`config.mk`:
```
export PLATFORM = ihp-sg13g2
export DESIGN_NAME = uart_prog_loader
export DESIGN_NICKNAME = d
export VERILOG_FILES = /design/src/rtl/prog_loader_pkg.sv /design/src/rtl/word_assembler.sv /design/src/rtl/uart_prog_loader.sv
export SDC_FILE = /design/constraint.sdc
export NUM_CORES = 1
export LEC_CHECK = 0
export BUFFER_PORTS_ARGS = -buffer_cell sg13g2_buf_2
export CORE_AREA = 18 18 192 195
export DETAILED_ROUTE_END_ITERATION = 16
export DIE_AREA = 0 0 210 213
export MAX_ROUTING_LAYER = Metal4
export PLACE_DENSITY_LB_ADDON = 0.08
export RECOVER_POWER = 25
export SLEW_MARGIN = 20
export SYNTH_ARGS = -nofsm -noshare
export SYNTH_HDL_FRONTEND = slang
export SYNTH_SLANG_ARGS = --single-unit
```
`constraint.sdc`:
```
create_clock -name upg_clk_i -period 1.63 [get_ports upg_clk_i]
set_clock_uncertainty 0.05 [all_clocks]
set_input_delay 0 -clock upg_clk_i [delete_from_list [all_inputs] [get_ports upg_clk_i]]
set_output_delay 0 -clock upg_clk_i [all_outputs]
set_load 0.02 [all_outputs]
```
`src/rtl/prog_loader_pkg.sv`:
```
// Shared types and constants for the UART program loader.
package prog_loader_pkg;

  typedef enum logic [2:0] {
    ST_IDLE,
    ST_TGT,
    ST_LEN_H,
    ST_LEN_L,
    ST_PAYLOAD,
    ST_CHECK,
    ST_DONE
  } state_t;

  localparam logic [7:0] SOF_DEFAULT = 8'hA5;

  // Bit positions inside the TGT byte
  localparam int SEL_BIT  = 0;
  localparam int LAST_BIT = 7;

  // Memory-select encodings (bit ADDR_W of upg_adr_o)
  localparam logic MEM_INST = 1'b0;
  localparam logic MEM_DATA = 1'b1;

endpackage

```
`src/rtl/word_assembler.sv`:
```
// Collects payload bytes into little-endian 32-bit words and keeps the
// running XOR checksum of every payload byte seen since the last clear.
module word_assembler (
  input  logic        clk,
  input  logic        rst_n,
  input  logic        clear,
  input  logic        byte_en,
  input  logic [7:0]  data,
  output logic [31:0] word_next,
  output logic        word_ready,
  output logic [7:0]  chk
);

  logic [1:0]  idx;
  logic [23:0] low;

  // The 4th byte is never stored: it goes straight into the word
  // presented alongside word_ready.
  assign word_ready = byte_en && (idx == 2'd3);
  assign word_next  = {data, low};

  // Byte-index counter, lower-byte fill register and running checksum
  always_ff @(posedge clk or negedge rst_n) begin
    if (!rst_n) begin
      idx <= 2'd0;
      low <= 24'd0;
      chk <= 8'd0;
    end else if (clear) begin
      idx <= 2'd0;
      low <= 24'd0;
      chk <= 8'd0;
    end else if (byte_en) begin
      idx <= idx + 2'd1;
      chk <= chk ^ data;
      case (idx)
        2'd0:    low[7:0]   <= data;
        2'd1:    low[15:8]  <= data;
        2'd2:    low[23:16] <= data;
        default: ;
      endcase
    end
  end

endmodule

```
`src/rtl/uart_prog_loader.sv`:
```
// Frame parser for the memory upgrade port: turns the UART byte stream
// into word writes for the instruction ROM / data RAM and signals done.
module uart_prog_loader
  import prog_loader_pkg::*;
#(
  parameter int         ADDR_W      = 14,
  parameter int         TIMEOUT_CYC = 1000000,
  parameter logic [7:0] SOF         = SOF_DEFAULT
) (
  input  logic              upg_clk_i,
  input  logic              upg_rstn_i,
  input  logic [7:0]        rx_data_i,
  input  logic              rx_valid_i,
  output logic              upg_wen_o,
  output logic [ADDR_W:0]   upg_adr_o,
  output logic [31:0]       upg_dat_o,
  output logic              upg_done_o,
  output logic              frame_ok_o,
  output logic              err_o
);

  localparam int TW = $clog2(TIMEOUT_CYC + 1);

  state_t            state;
  logic              sel;
  logic              last;
  logic [7:0]        len_h;
  logic [15:0]       words_left;
  logic [ADDR_W-1:0] word_idx;
  logic [TW-1:0]     tmo_cnt;

  logic              active;
  logic              tmo_hit;
  logic [15:0]       len_val;
  logic              byte_en;
  logic              asm_clear;
  logic [31:0]       word_next;
  logic              word_ready;
  logic [7:0]        chk;

  assign active    = (state != ST_IDLE) && (state != ST_DONE);
  assign tmo_hit   = active && !rx_valid_i && (tmo_cnt == TW'(TIMEOUT_CYC - 1));
  assign len_val   = {len_h, rx_data_i};
  assign byte_en   = rx_valid_i && (state == ST_PAYLOAD);
  // Leaving LEN_L covers both "entry to PAYLOAD" and the N = 0 case;
  // a timeout drops whatever partial word was collected.
  assign asm_clear = (state == ST_IDLE) || ((state == ST_LEN_L) && rx_valid_i) || tmo_hit;

  word_assembler u_asm (
    .clk        (upg_clk_i),
    .rst_n      (upg_rstn_i),
    .clear      (asm_clear),
    .byte_en    (byte_en),
    .data       (rx_data_i),
    .word_next  (word_next),
    .word_ready (word_ready),
    .chk        (chk)
  );

  // Frame FSM with timeout, word counters and registered upgrade outputs
  always_ff @(posedge upg_clk_i or negedge upg_rstn_i) begin
    if (!upg_rstn_i) begin
      state      <= ST_IDLE;
      sel        <= MEM_INST;
      last       <= 1'b0;
      len_h      <= 8'd0;
      words_left <= 16'd0;
      word_idx   <= '0;
      tmo_cnt    <= '0;
      upg_wen_o  <= 1'b0;
      upg_adr_o  <= '0;
      upg_dat_o  <= 32'd0;
      upg_done_o <= 1'b0;
      frame_ok_o <= 1'b0;
      err_o      <= 1'b0;
    end else begin
      upg_wen_o  <= 1'b0;
      frame_ok_o <= 1'b0;

      if (rx_valid_i || !active || tmo_hit) tmo_cnt <= '0;
      else                                  tmo_cnt <= tmo_cnt + 1'b1;

      if (tmo_hit) begin
        state <= ST_IDLE;
        err_o <= 1'b1;
      end else if (rx_valid_i) begin
        case (state)
          ST_IDLE: begin
            if (rx_data_i == SOF) state <= ST_TGT;
          end
          ST_TGT: begin
            sel   <= rx_data_i[SEL_BIT];
            last  <= rx_data_i[LAST_BIT];
            state <= ST_LEN_H;
          end
          ST_LEN_H: begin
            len_h <= rx_data_i;
            state <= ST_LEN_L;
          end
          ST_LEN_L: begin
            word_idx   <= '0;
            words_left <= len_val;
            if (len_val == 16'd0) begin
              state <= ST_CHECK;
            end else if ({16'd0, len_val} > (32'd1 << ADDR_W)) begin
              state <= ST_IDLE;
              err_o <= 1'b1;
            end else begin
              state <= ST_PAYLOAD;
            end
          end
          ST_PAYLOAD: begin
            if (word_ready) begin
              upg_wen_o  <= 1'b1;
              upg_adr_o  <= {sel, word_idx};
              upg_dat_o  <= word_next;
              word_idx   <= word_idx + 1'b1;
              words_left <= words_left - 16'd1;
              if (words_left == 16'd1) state <= ST_CHECK;
            end
          end
          ST_CHECK: begin
            if (rx_data_i == chk) begin
              frame_ok_o <= 1'b1;
              if (last) begin
                upg_done_o <= 1'b1;
                state      <= ST_DONE;
              end else begin
                state <= ST_IDLE;
              end
            end else begin
              err_o <= 1'b1;
              state <= ST_IDLE;
            end
          end
          ST_DONE: ;
          default: state <= ST_IDLE;
        endcase
      end
    end
  end

endmodule

```
==> metrics, run 1 <==
initial antenna violation count=0; Final min period=1.48 ns; CP peak stage delay=roughly 0.24 ns; sum of routed wire length over all layers=between 20000 and 25000 um; number of nets produced by synthesis=just under 700; final period utilization=0.909; most common cell after layout, fill and taps aside=dfrbpq_1; Worst-Skew Late Latency=0.37 ns; cell taking the most area after synthesis=dfrbpq_1; largest net degree at the start of global routing=17; category of the worst setup path launch point=flop; vias in the first global route=5687; P_int=8.90 mW; Metal2 layer wirelength in the final routing=between 10000 and 15000 um; source of the worst register-to-register timing path=state[1]$_DFFE_PN0P_; buffers from clock root to sink, at most=3; Post-DRT Antenna Nets=0; Total Nets Final=roughly 840; cell type with the highest occurrence count on the critical path=buf_1; highest clock rate=between 600 and 700 MHz; mapped cell area=between 10000 and 15000 um2; 1st-pass router iterations=4; failing checks=fanout limit; post-synthesis share of cell area spent on and, or, nand and nor gates=0.186; launching element of the worst setup path=state[1]$_DFFE_PN0P_; number of pins with negative max-slew slack in the final report=0; filler cell count in the final layout=roughly 1700; share of layout cells above drive strength 1=0.135; Avg Vias per Cell=between 6 and 7; Crit-path slowest cell=dfrbpq_1; part of the total power dissipated in the clock network=0.375; final hold violation count=0; number of DRC violations after detailed routing=0; initial detailed-routing violation count=around 230; post-detailed-placement half-perimeter wirelength=roughly 18000 um; proportion of power drawn by combinational gates=0.127; Hold Path Sink=frame_ok_o$_DFF_PN0_; floorplan die height=roughly 210 um; most frequent cells in the layout=dfrbpq_1, buf_1, nand2_1, nor2_1, mux2_1; cell count of the worst reg-to-reg path=6; warnings from Yosys=1; CTS tree=done; net switching fraction of the power=0.207; endpoint of the lowest-slack register-to-register path=upg_adr_o[9]$_DFFE_PN0P_; number of distinct library cells after synthesis=35; Seq/Total Area, Yosys=0.567; floorplan row count=46; detailed-route wire length per cell=about 29 um; chip width=~210 um; PwrDens=~740 nW/um2; combinational family with the most area after synthesis=simple AND/OR/NAND/NOR gates; sum of overflow across all layers after global routing=0; parity-gate share of the synthesized area counting xor and xnor cells=0.0488; Die Outline Area=44700 um2; power dissipated by switching net loads=2.33 mW; setup slack of the most critical reg-to-reg path=between 0.1 and 0.15 ns; ranking of synthesized cells by area=dfrbpq_1, mux2_1, nand2_1; crit-path max FO=8; power after layout=around 11 mW; status=complete, but fails checks; Worst Path Class, Setup=reg -> reg; vias post-DR=~5300; hold path startpoint=rx_valid_i; portion of synthesized cell area occupied by the leading cell type=0.567; final worst setup slack=0.148 ns; pins over their fanout limit=1; Flop pwr share=0.498; Maximum Capacitance Violations=0; root buf cell=buf_8; sum of Metal4 wire segment lengths after detailed routing=384 um; peak supply drop=~7400 uV; count of port buffers added during placement=61; critical path data arrival time=1.68 ns; Metal3 wire len=between 10000 and 15000 um; floorplan core area=roughly 30000 um2; Mapped Avg Cell Area=~19 um2; # clock sinks=approximately 150; combined global-route utilization of all metal layers=0.103; share of synthesized area spent on multiplexers=0.0837; dominant delay contributor by cell family on the critical path=buffers and inverters; total CTS buffers=49; unrepaired setup endpoints after global routing=false; slew at the pin closest to its max-slew limit=between 0.3 and 0.4 ns; storage element area=about 7300 um2; Max transition margin=0.849; Worst setup EP type=flop; required time at the endpoint of the critical path=~1.8 ns; area growth from synthesis to layout=18.6%; first-pass GRT wire length=~38000 um; combined area of the multi-input logic cells=4970 um2; register bit count reported by yosys=between 100 and 150; Core Util, Final=0.502; Clock transition at path regs=approximately 0.030 ns; Worst Path Buf+Inv=3; cts repair resizes=0; post-synthesis compound-gate area fraction=0.0699; worst slack, placed=0.131 ns; GPL Wtd Cong=0.607; critical path cell sequence=nor2b_2 > nand3_1 > buf_2 > buf_1 > buf_1 > mux2_1; number of well taps=0; number of antenna repair diodes=0; H-tree depth=5; reported leakage power=around 1000 nW; final sum of negative setup slack=0 ns; ports placed on the boundary=62; instance count of the mapped netlist=about 670; number of cells on the worst hold path=3; kind of path behind the tightest hold check=in -> reg; starting density of the core=0.423; number of setup violations in the final report=0
## Yosys cell counts, drive strengths merged
cell type and instances:
dfrbpq 148, nand2 83, nor2 61, mux2 59, a21oi 45, buf 44
xor2 32, o21ai 30, nand3 26, and2 17, inv 16, nor3 15
nand4 12, xnor2 11, nor4 8, or4 8, or2 7, or3 7
a21o 6, a22oi 6, a221oi 5, nand2b 5, nand3b 5, and3 4
and4 4, nor2b 4
## repair_timing
item / CTS / global route
hold buffers: 10 / 0
endpoints found under the setup margin: 0 / 3
setup buffers: 0 / 2
endpoints found under the hold margin: 44 / 0
## cell families (layout without fill, tap and decap cells)
| kind of cell | after synthesis | after routing |
|---|---|---|
| AO/OA/AOI/OAI | 92 | 92 |
| XOR/XNOR | 43 | 43 |
| buffers and inverters | 60 | 227 |
| flip-flops | 148 | 148 |
| multiplexers | 59 | 59 |
| AND/OR/NAND/NOR | 266 | 266 |
## routing by layer
metal / part of all wire / track usage / up-vias
Metal3: 0.46 / 0.123 / 57
Metal5: 0 / - / -
Metal4: 0.016 / 0 / 0
Metal2: 0.52 / 0.179 / 2464
Metal1: - / - / 2742
## final cells by class
class                      instances  area share
timing repair buffer             150      0.0850
inverter                          16     0.00610
multi-input combinational        460       0.327
sequential                       148       0.478
clock inverter                    12     0.00431
clock buffer                      49      0.0992
## flip-flops by register name (all words and copies together), names as in the netlist, 2 cells and up
| name | count |
|---|---|
| upg_dat_o | 32 |
| u_asm.low | 24 |
| tmo_cnt | 20 |
| words_left | 16 |
| upg_adr_o | 15 |
| word_idx | 14 |
| len_h | 8 |
| u_asm.chk | 8 |
| state | 3 |
| u_asm.idx | 2 |
## power groups by stage
stage          sequential [mW]  combinational [mW]  clock (mW)
2_1_floorplan             5.56                1.18           0
3_3_place_gp              5.62                1.39           0
3_5_place_dp              5.63                1.40           0
4_1_cts                   5.59                1.43        4.27
5_1_grt                   5.62                1.60        4.47
6_report                  5.59                1.43        4.21
## worst max path at each step
stage	end	slack [ns]	cells after the start
final	upg_adr_o[9]$_DFFE_PN0P_	0.15	6
after global routing	state[1]$_DFFE_PN0P_	0.03	6
after CTS	words_left[2]$_DFFE_PN0P_	0.11	7
after detailed placement	words_left[2]$_DFFE_PN0P_	0.13	7
after global placement	u_asm.low[3]$_DFFE_PN0P_	0.19	7
after floorplan	u_asm.idx[1]$_DFFE_PN0P_	0.41	8
## metrics by stage
step,cells,cell area (um2),hold slack [ns]
4_1_cts,833,15200,0.184
3_5_place_dp,762,13500,0.181
6_report,835,15200,0.184
3_3_place_gp,762,13500,0.181
2_1_floorplan,668,12800,0.0470
5_1_grt,835,15200,0.151
## worst reg2reg max path, delay by kind of cell, from the launching register on
| kind | cells | stage delay [ns] |
|---|---|---|
| buffers and inverters | 3 | 0.59 |
| DFF | 1 | 0.24 |
| muxes | 1 | 0.18 |
| and+or+nand+nor | 2 | 0.29 |
(Power assumes the default switching activity.)
==> inputs of run 2 (changes only) <==
--- a/config.mk
+++ b/config.mk
@@ -11,7 +11,7 @@
 export DIE_AREA = 0 0 210 213
 export MAX_ROUTING_LAYER = Metal4
 export PLACE_DENSITY_LB_ADDON = 0.08
-export RECOVER_POWER = 25
+export RECOVER_POWER = 50
 export SLEW_MARGIN = 20
 export SYNTH_ARGS = -nofsm -noshare
 export SYNTH_HDL_FRONTEND = slang
==> run 2 against run 1 <==
Against the previous run: final cell count did not move; register-to-register slack is essentially flat; critical path type unchanged; worst hold slack about the same; critical path depth unchanged; global-route usage is the same; die area did not move; combinational power about the same; the run still ends with fanout limit unresolved; fmax barely moved; first-iteration DRC count is 2.7% higher; sequential power is essentially flat.
==> metrics, run 2 (same netlist as run 1, synthesis figures left out) <==
floorplan die height=~210 um; first-pass GRT wire length=roughly 38000 um; largest net degree at the start of global routing=17; cell depth of the worst setup path=6; slew at the pin closest to its max-slew limit=0.379 ns; Maximum Capacitance Violations=0; critical path data arrival time=1.68 ns; number of pins with negative max-slew slack in the final report=0; floorplan row count=between 40 and 50; critical path cell sequence=nor2b_2 > nand3_1 > buf_2 > buf_1 > buf_1 > mux2_1; most common cell after layout, fill and taps aside=dfrbpq_1; chip width=~210 um; sum of routed wire length over all layers=24000 um; GPL Wtd Cong=0.607; final period utilization=0.909; PwrDens=744 nW/um2; Post-DP Area=13500 um2; kind of path behind the tightest hold check=in -> reg; number of well taps=0; Worst-Skew Late Latency=about 0.37 ns; number of DRC violations after detailed routing=0; 1st-pass router iterations=4; post-detailed-placement half-perimeter wirelength=approximately 18000 um; failing checks=fanout limit; pins over their fanout limit=1; reported leakage power=about 1000 nW; crit-path max FO=8; # clock sinks=approximately 150; share of layout cells above drive strength 1=0.0910; final sum of negative setup slack=0 ns; Worst setup EP type=flop; category of the worst setup path launch point=flop; Crit-path slowest cell=dfrbpq_1; Non-Filler Instances=about 840; Avg Vias per Cell=approximately 6.3; setup slack of the most critical reg-to-reg path=about 0.15 ns; number of placed cells counting well taps=around 760; status=complete, but fails checks; required time at the endpoint of the critical path=~1.8 ns; cts repair resizes=0; cell count of the worst reg-to-reg path=6; dominant delay contributor by cell family on the critical path=buffers and inverters; floorplan core area=roughly 30000 um2; hold slack=approximately 0.18 ns; final worst setup slack=around 0.15 ns; fin area=15100 um2; Final min period=1.48 ns; number of antenna repair diodes=0; final hold violation count=0; detailed-route wire length per cell=roughly 29 um; count of port buffers added during placement=61; buffers from clock root to sink, at most=3; largest registers=upg_dat_o: 32 flops, u_asm.low: 24 flops, tmo_cnt: 20 flops; filler cell count in the final layout=~1700; peak supply drop=about 7400 uV; number of cells on the worst hold path=3; Max transition margin=0.849; highest clock rate=675 MHz; vias post-DR=5265; area growth from synthesis to layout=18.1%; most frequent cells in the layout=dfrbpq_1, buf_1, nand2_1, nor2_1, mux2_1; combined global-route utilization of all metal layers=0.103; starting density of the core=0.423; Most flops, register=upg_dat_o; Worst Path Class, Setup=reg -> reg; CTS tree=done; Post-DRT Antenna Nets=0; H-tree depth=5; sum of overflow across all layers after global routing=0; power after layout=around 11 mW; number of setup violations in the final report=0; Clock transition at path regs=0.03 ns; worst slack, placed=0.131 ns; Worst Path Buf+Inv=3; root buf cell=buf_8; max reg flops=32; Total Nets Final=between 800 and 900; Die Outline Area=about 45000 um2; cell type with the highest occurrence count on the critical path=buf_1; ports placed on the boundary=62; total CTS buffers=49; vias in the first global route=approximately 5700; Core Util, Final=0.500; unrepaired setup endpoints after global routing=false; CP peak stage delay=about 0.24 ns; initial antenna violation count=0; initial detailed-routing violation count=~230
==> run 2: cell count changes in the layout (fill, tap and decap cells not counted) <==
cell,delta
buf_1,+37
buf_2,-37
==> run 2: report_power, final <==
group / switching, mW / internal, mW / total [mW]
clock: 1.28 / 2.93 / 4.21
combinational: 0.859 / 0.569 / 1.43
sequential: 0.190 / 5.40 / 5.59
total: 2.33 / 8.90 / 11.2
==> run 2: path summary, 6_finish.rpt <==
kind,startpoint,to
max in group asynchronous,upg_rstn_i,upg_dat_o[3]$_DFFE_PN0P_
setup reg to reg,state[1]$_DFFE_PN0P_,upg_adr_o[9]$_DFFE_PN0P_
min in group asynchronous,upg_rstn_i,upg_dat_o[24]$_DFFE_PN0P_
setup / recovery,state[1]$_DFFE_PN0P_,upg_adr_o[9]$_DFFE_PN0P_
hold reg to reg,u_asm.low[5]$_DFFE_PN0P_,u_asm.low[5]$_DFFE_PN0P_
hold / removal,rx_valid_i,frame_ok_o$_DFF_PN0_
==> run 2: layout make-up <==
cell class	instances	area [um2]	area share
clock buffer	49	1500	0.0996
clock inverter	12	65.3	0.00432
inverter	16	92.5	0.00613
multi-input combinational	460	4970	0.329
sequential	148	7250	0.480
timing repair buffer	150	1220	0.0810
==> run 2: metal layers <==
layer | track usage | routed length (um)
Metal5 | - | 0
Metal3 | 0.123 | 11100
Metal2 | 0.179 | 12500
Metal4 | 0 | 350
==> run 2: tightest hold or removal path: stages <==
cell and delay (ns):
dlygate4sd3_1 0.36, buf_2 0.12, and2_1 0.09
==> run 2: timing repair <==
| item | 4_1_cts | 5_1_grt |
|---|---|---|
| hold endpoints to repair | 44 | 0 |
| hold buffers | 10 | 0 |
| setup endpoints to repair | 0 | 3 |
| setup buffers | 0 | 2 |
==> inputs of run 3 (changes only) <==
--- a/config.mk
+++ b/config.mk
@@ -9,8 +9,6 @@
 export CORE_AREA = 18 18 192 195
 export DETAILED_ROUTE_END_ITERATION = 16
 export DIE_AREA = 0 0 210 213
-export MAX_ROUTING_LAYER = Metal4
-export PLACE_DENSITY_LB_ADDON = 0.08
 export RECOVER_POWER = 50
 export SLEW_MARGIN = 20
 export SYNTH_ARGS = -nofsm -noshare
==> run 3 against run 2 <==
Against the previous run: first-iteration DRC count grew 31%; largest power group unchanged; wire length shrank 2.8%; global-route usage shrank 3.2 points; critical endpoint is now u_asm.chk[5]$_DFFE_PN0P_; the run still ends with fanout limit unresolved; sequential share of layout area grew 0.16 points; highest routed layer is now Metal5.
==> metrics, run 3 (same netlist as run 1, synthesis figures left out) <==
Maximum Capacitance Violations=0; required time at the endpoint of the critical path=between 1.5 and 2 ns; max reg flops=32; buffers from clock root to sink, at most=3; number of setup buffers added after CTS=0; 1st-pass router iterations=4; share of layout cells above drive strength 1=0.0829; highest clock rate=667 MHz; crit-path max FO=8; slew at the pin closest to its max-slew limit=between 0.4 and 0.5 ns; cts repair resizes=0; initial antenna violation count=0; number of antenna repair diodes=0; number of DRC violations after detailed routing=0; Post-DRT Antenna Nets=0; initial detailed-routing violation count=between 300 and 400; largest registers=upg_dat_o: 32 flops, u_asm.low: 24 flops, tmo_cnt: 20 flops; Final min period=between 1 and 1.5 ns; floorplan die height=between 200 and 250 um; critical path cell sequence=nand3_1 > or4_1 > or4_1 > o21ai_1 > buf_1 > nor2_1; category of the worst setup path launch point=flop; total CTS buffers=49; floorplan row count=46; Avg Vias per Cell=6.39; critical path data arrival time=approximately 1.7 ns; pins over their fanout limit=1; reported leakage power=approximately 1000 nW; Die Outline Area=44700 um2; count of port buffers added during placement=61; PwrDens=approximately 740 nW/um2; CTS tree=done; area growth from synthesis to layout=17.7%; Crit-path slowest cell=or4_1; filler cell count in the final layout=between 1500 and 2000; number of well taps=0; final period utilization=0.920; Worst-Skew Late Latency=0.37 ns; final hold violation count=0; ports placed on the boundary=62; Worst setup EP type=flop; setup slack of the most critical reg-to-reg path=roughly 0.13 ns; floorplan core area=slightly above 30000 um2; combined global-route utilization of all metal layers=0.0706; sum of overflow across all layers after global routing=0; largest net degree at the start of global routing=17; GPL Wtd Cong=about 0.5; first-pass GRT wire length=between 30000 and 40000 um; sum of routed wire length over all layers=around 23000 um; detailed-route wire length per cell=~28 um; combined area of the multi-input logic cells=around 5000 um2; most frequent cells in the layout=dfrbpq_1, buf_1, nand2_1, nor2_1, mux2_1; kind of path behind the tightest hold check=in -> reg; status=complete, but fails checks; peak supply drop=~10000 uV; storage element area=between 7000 and 8000 um2; starting density of the core=0.423; Total Nets Final=roughly 830; failing checks=fanout limit; worst slack, placed=around 0.16 ns; most common cell after layout, fill and taps aside=dfrbpq_1; number of pins with negative max-slew slack in the final report=0; vias in the first global route=~5500; Worst Path Class, Setup=reg -> reg; vias post-DR=around 5300; # clock sinks=between 100 and 150; Most flops, register=upg_dat_o; final sum of negative setup slack=0 ns; number of setup violations in the final report=0; CP peak stage delay=~0.25 ns; post-detailed-placement half-perimeter wirelength=~17000 um; cell type with the highest occurrence count on the critical path=or4_1; Max transition margin=0.831; H-tree depth=5; root buf cell=buf_8; unrepaired setup endpoints after global routing=false; total of hold buffers inserted after clock tree synthesis=10; final worst setup slack=0.130 ns; Clock transition at path regs=0.02 ns; chip width=~210 um
run 3: report_power, final:
group | switching (mW) | internal [mW]
sequential | 0.200 | 5.40
clock | 1.28 | 2.93
combinational | 0.842 | 0.540
total | 2.32 | 8.87
run 3: worst paths after layout:
check,startpoint,end,depth (start not counted)
max in group asynchronous,upg_rstn_i,upg_dat_o[15]$_DFFE_PN0P_,5
worst min-delay path,rx_data_i[1],u_asm.low[1]$_DFFE_PN0P_,4
worst min register to register,u_asm.low[21]$_DFFE_PN0P_,u_asm.low[21]$_DFFE_PN0P_,2
worst max register to register,tmo_cnt[16]$_DFF_PN0_,u_asm.chk[5]$_DFFE_PN0P_,6
worst max-delay path,tmo_cnt[16]$_DFF_PN0_,u_asm.chk[5]$_DFFE_PN0P_,6
min in group asynchronous,upg_rstn_i,word_idx[0]$_DFFE_PN0P_,2
run 3: area by class of cell:
class / instances / share of cell area
sequential: 148 / 0.482
inverter: 16 / 0.00615
multi-input combinational: 460 / 0.330
clock inverter: 12 / 0.00434
clock buffer: 49 / 0.0999
timing repair buffer: 147 / 0.0780
run 3: per-layer routing:
layer,GRT usage,share of wire,wire length [um]
Metal2,0.184,0.53,12400
Metal3,0.107,0.43,10100
Metal5,0,0.00073,17
Metal4,0.00140,0.033,758
run 3: worst max-delay path, delay by kind of cell, from the launching register on:
kind / cells / cell delay [ns]
simple gates: 4 / 0.68
buf+inv: 1 / 0.24
flops: 1 / 0.22
compound gates: 1 / 0.19
run 3: per-stage QoR:
step / hold WS (ns) / util / instances / power [mW] / area (um2)
floorplan: 0.0470 / - / 668 / 6.74 / 12800
global placement: 0.193 / 0.444 / 761 / 6.93 / 13400
detailed placement: 0.189 / 0.444 / 761 / 6.99 / 13400
CTS: 0.178 / 0.502 / 832 / 11.2 / 15200
global route: 0.195 / 0.498 / 832 / 11.6 / 15100
finish: 0.209 / 0.498 / 832 / 11.2 / 15100
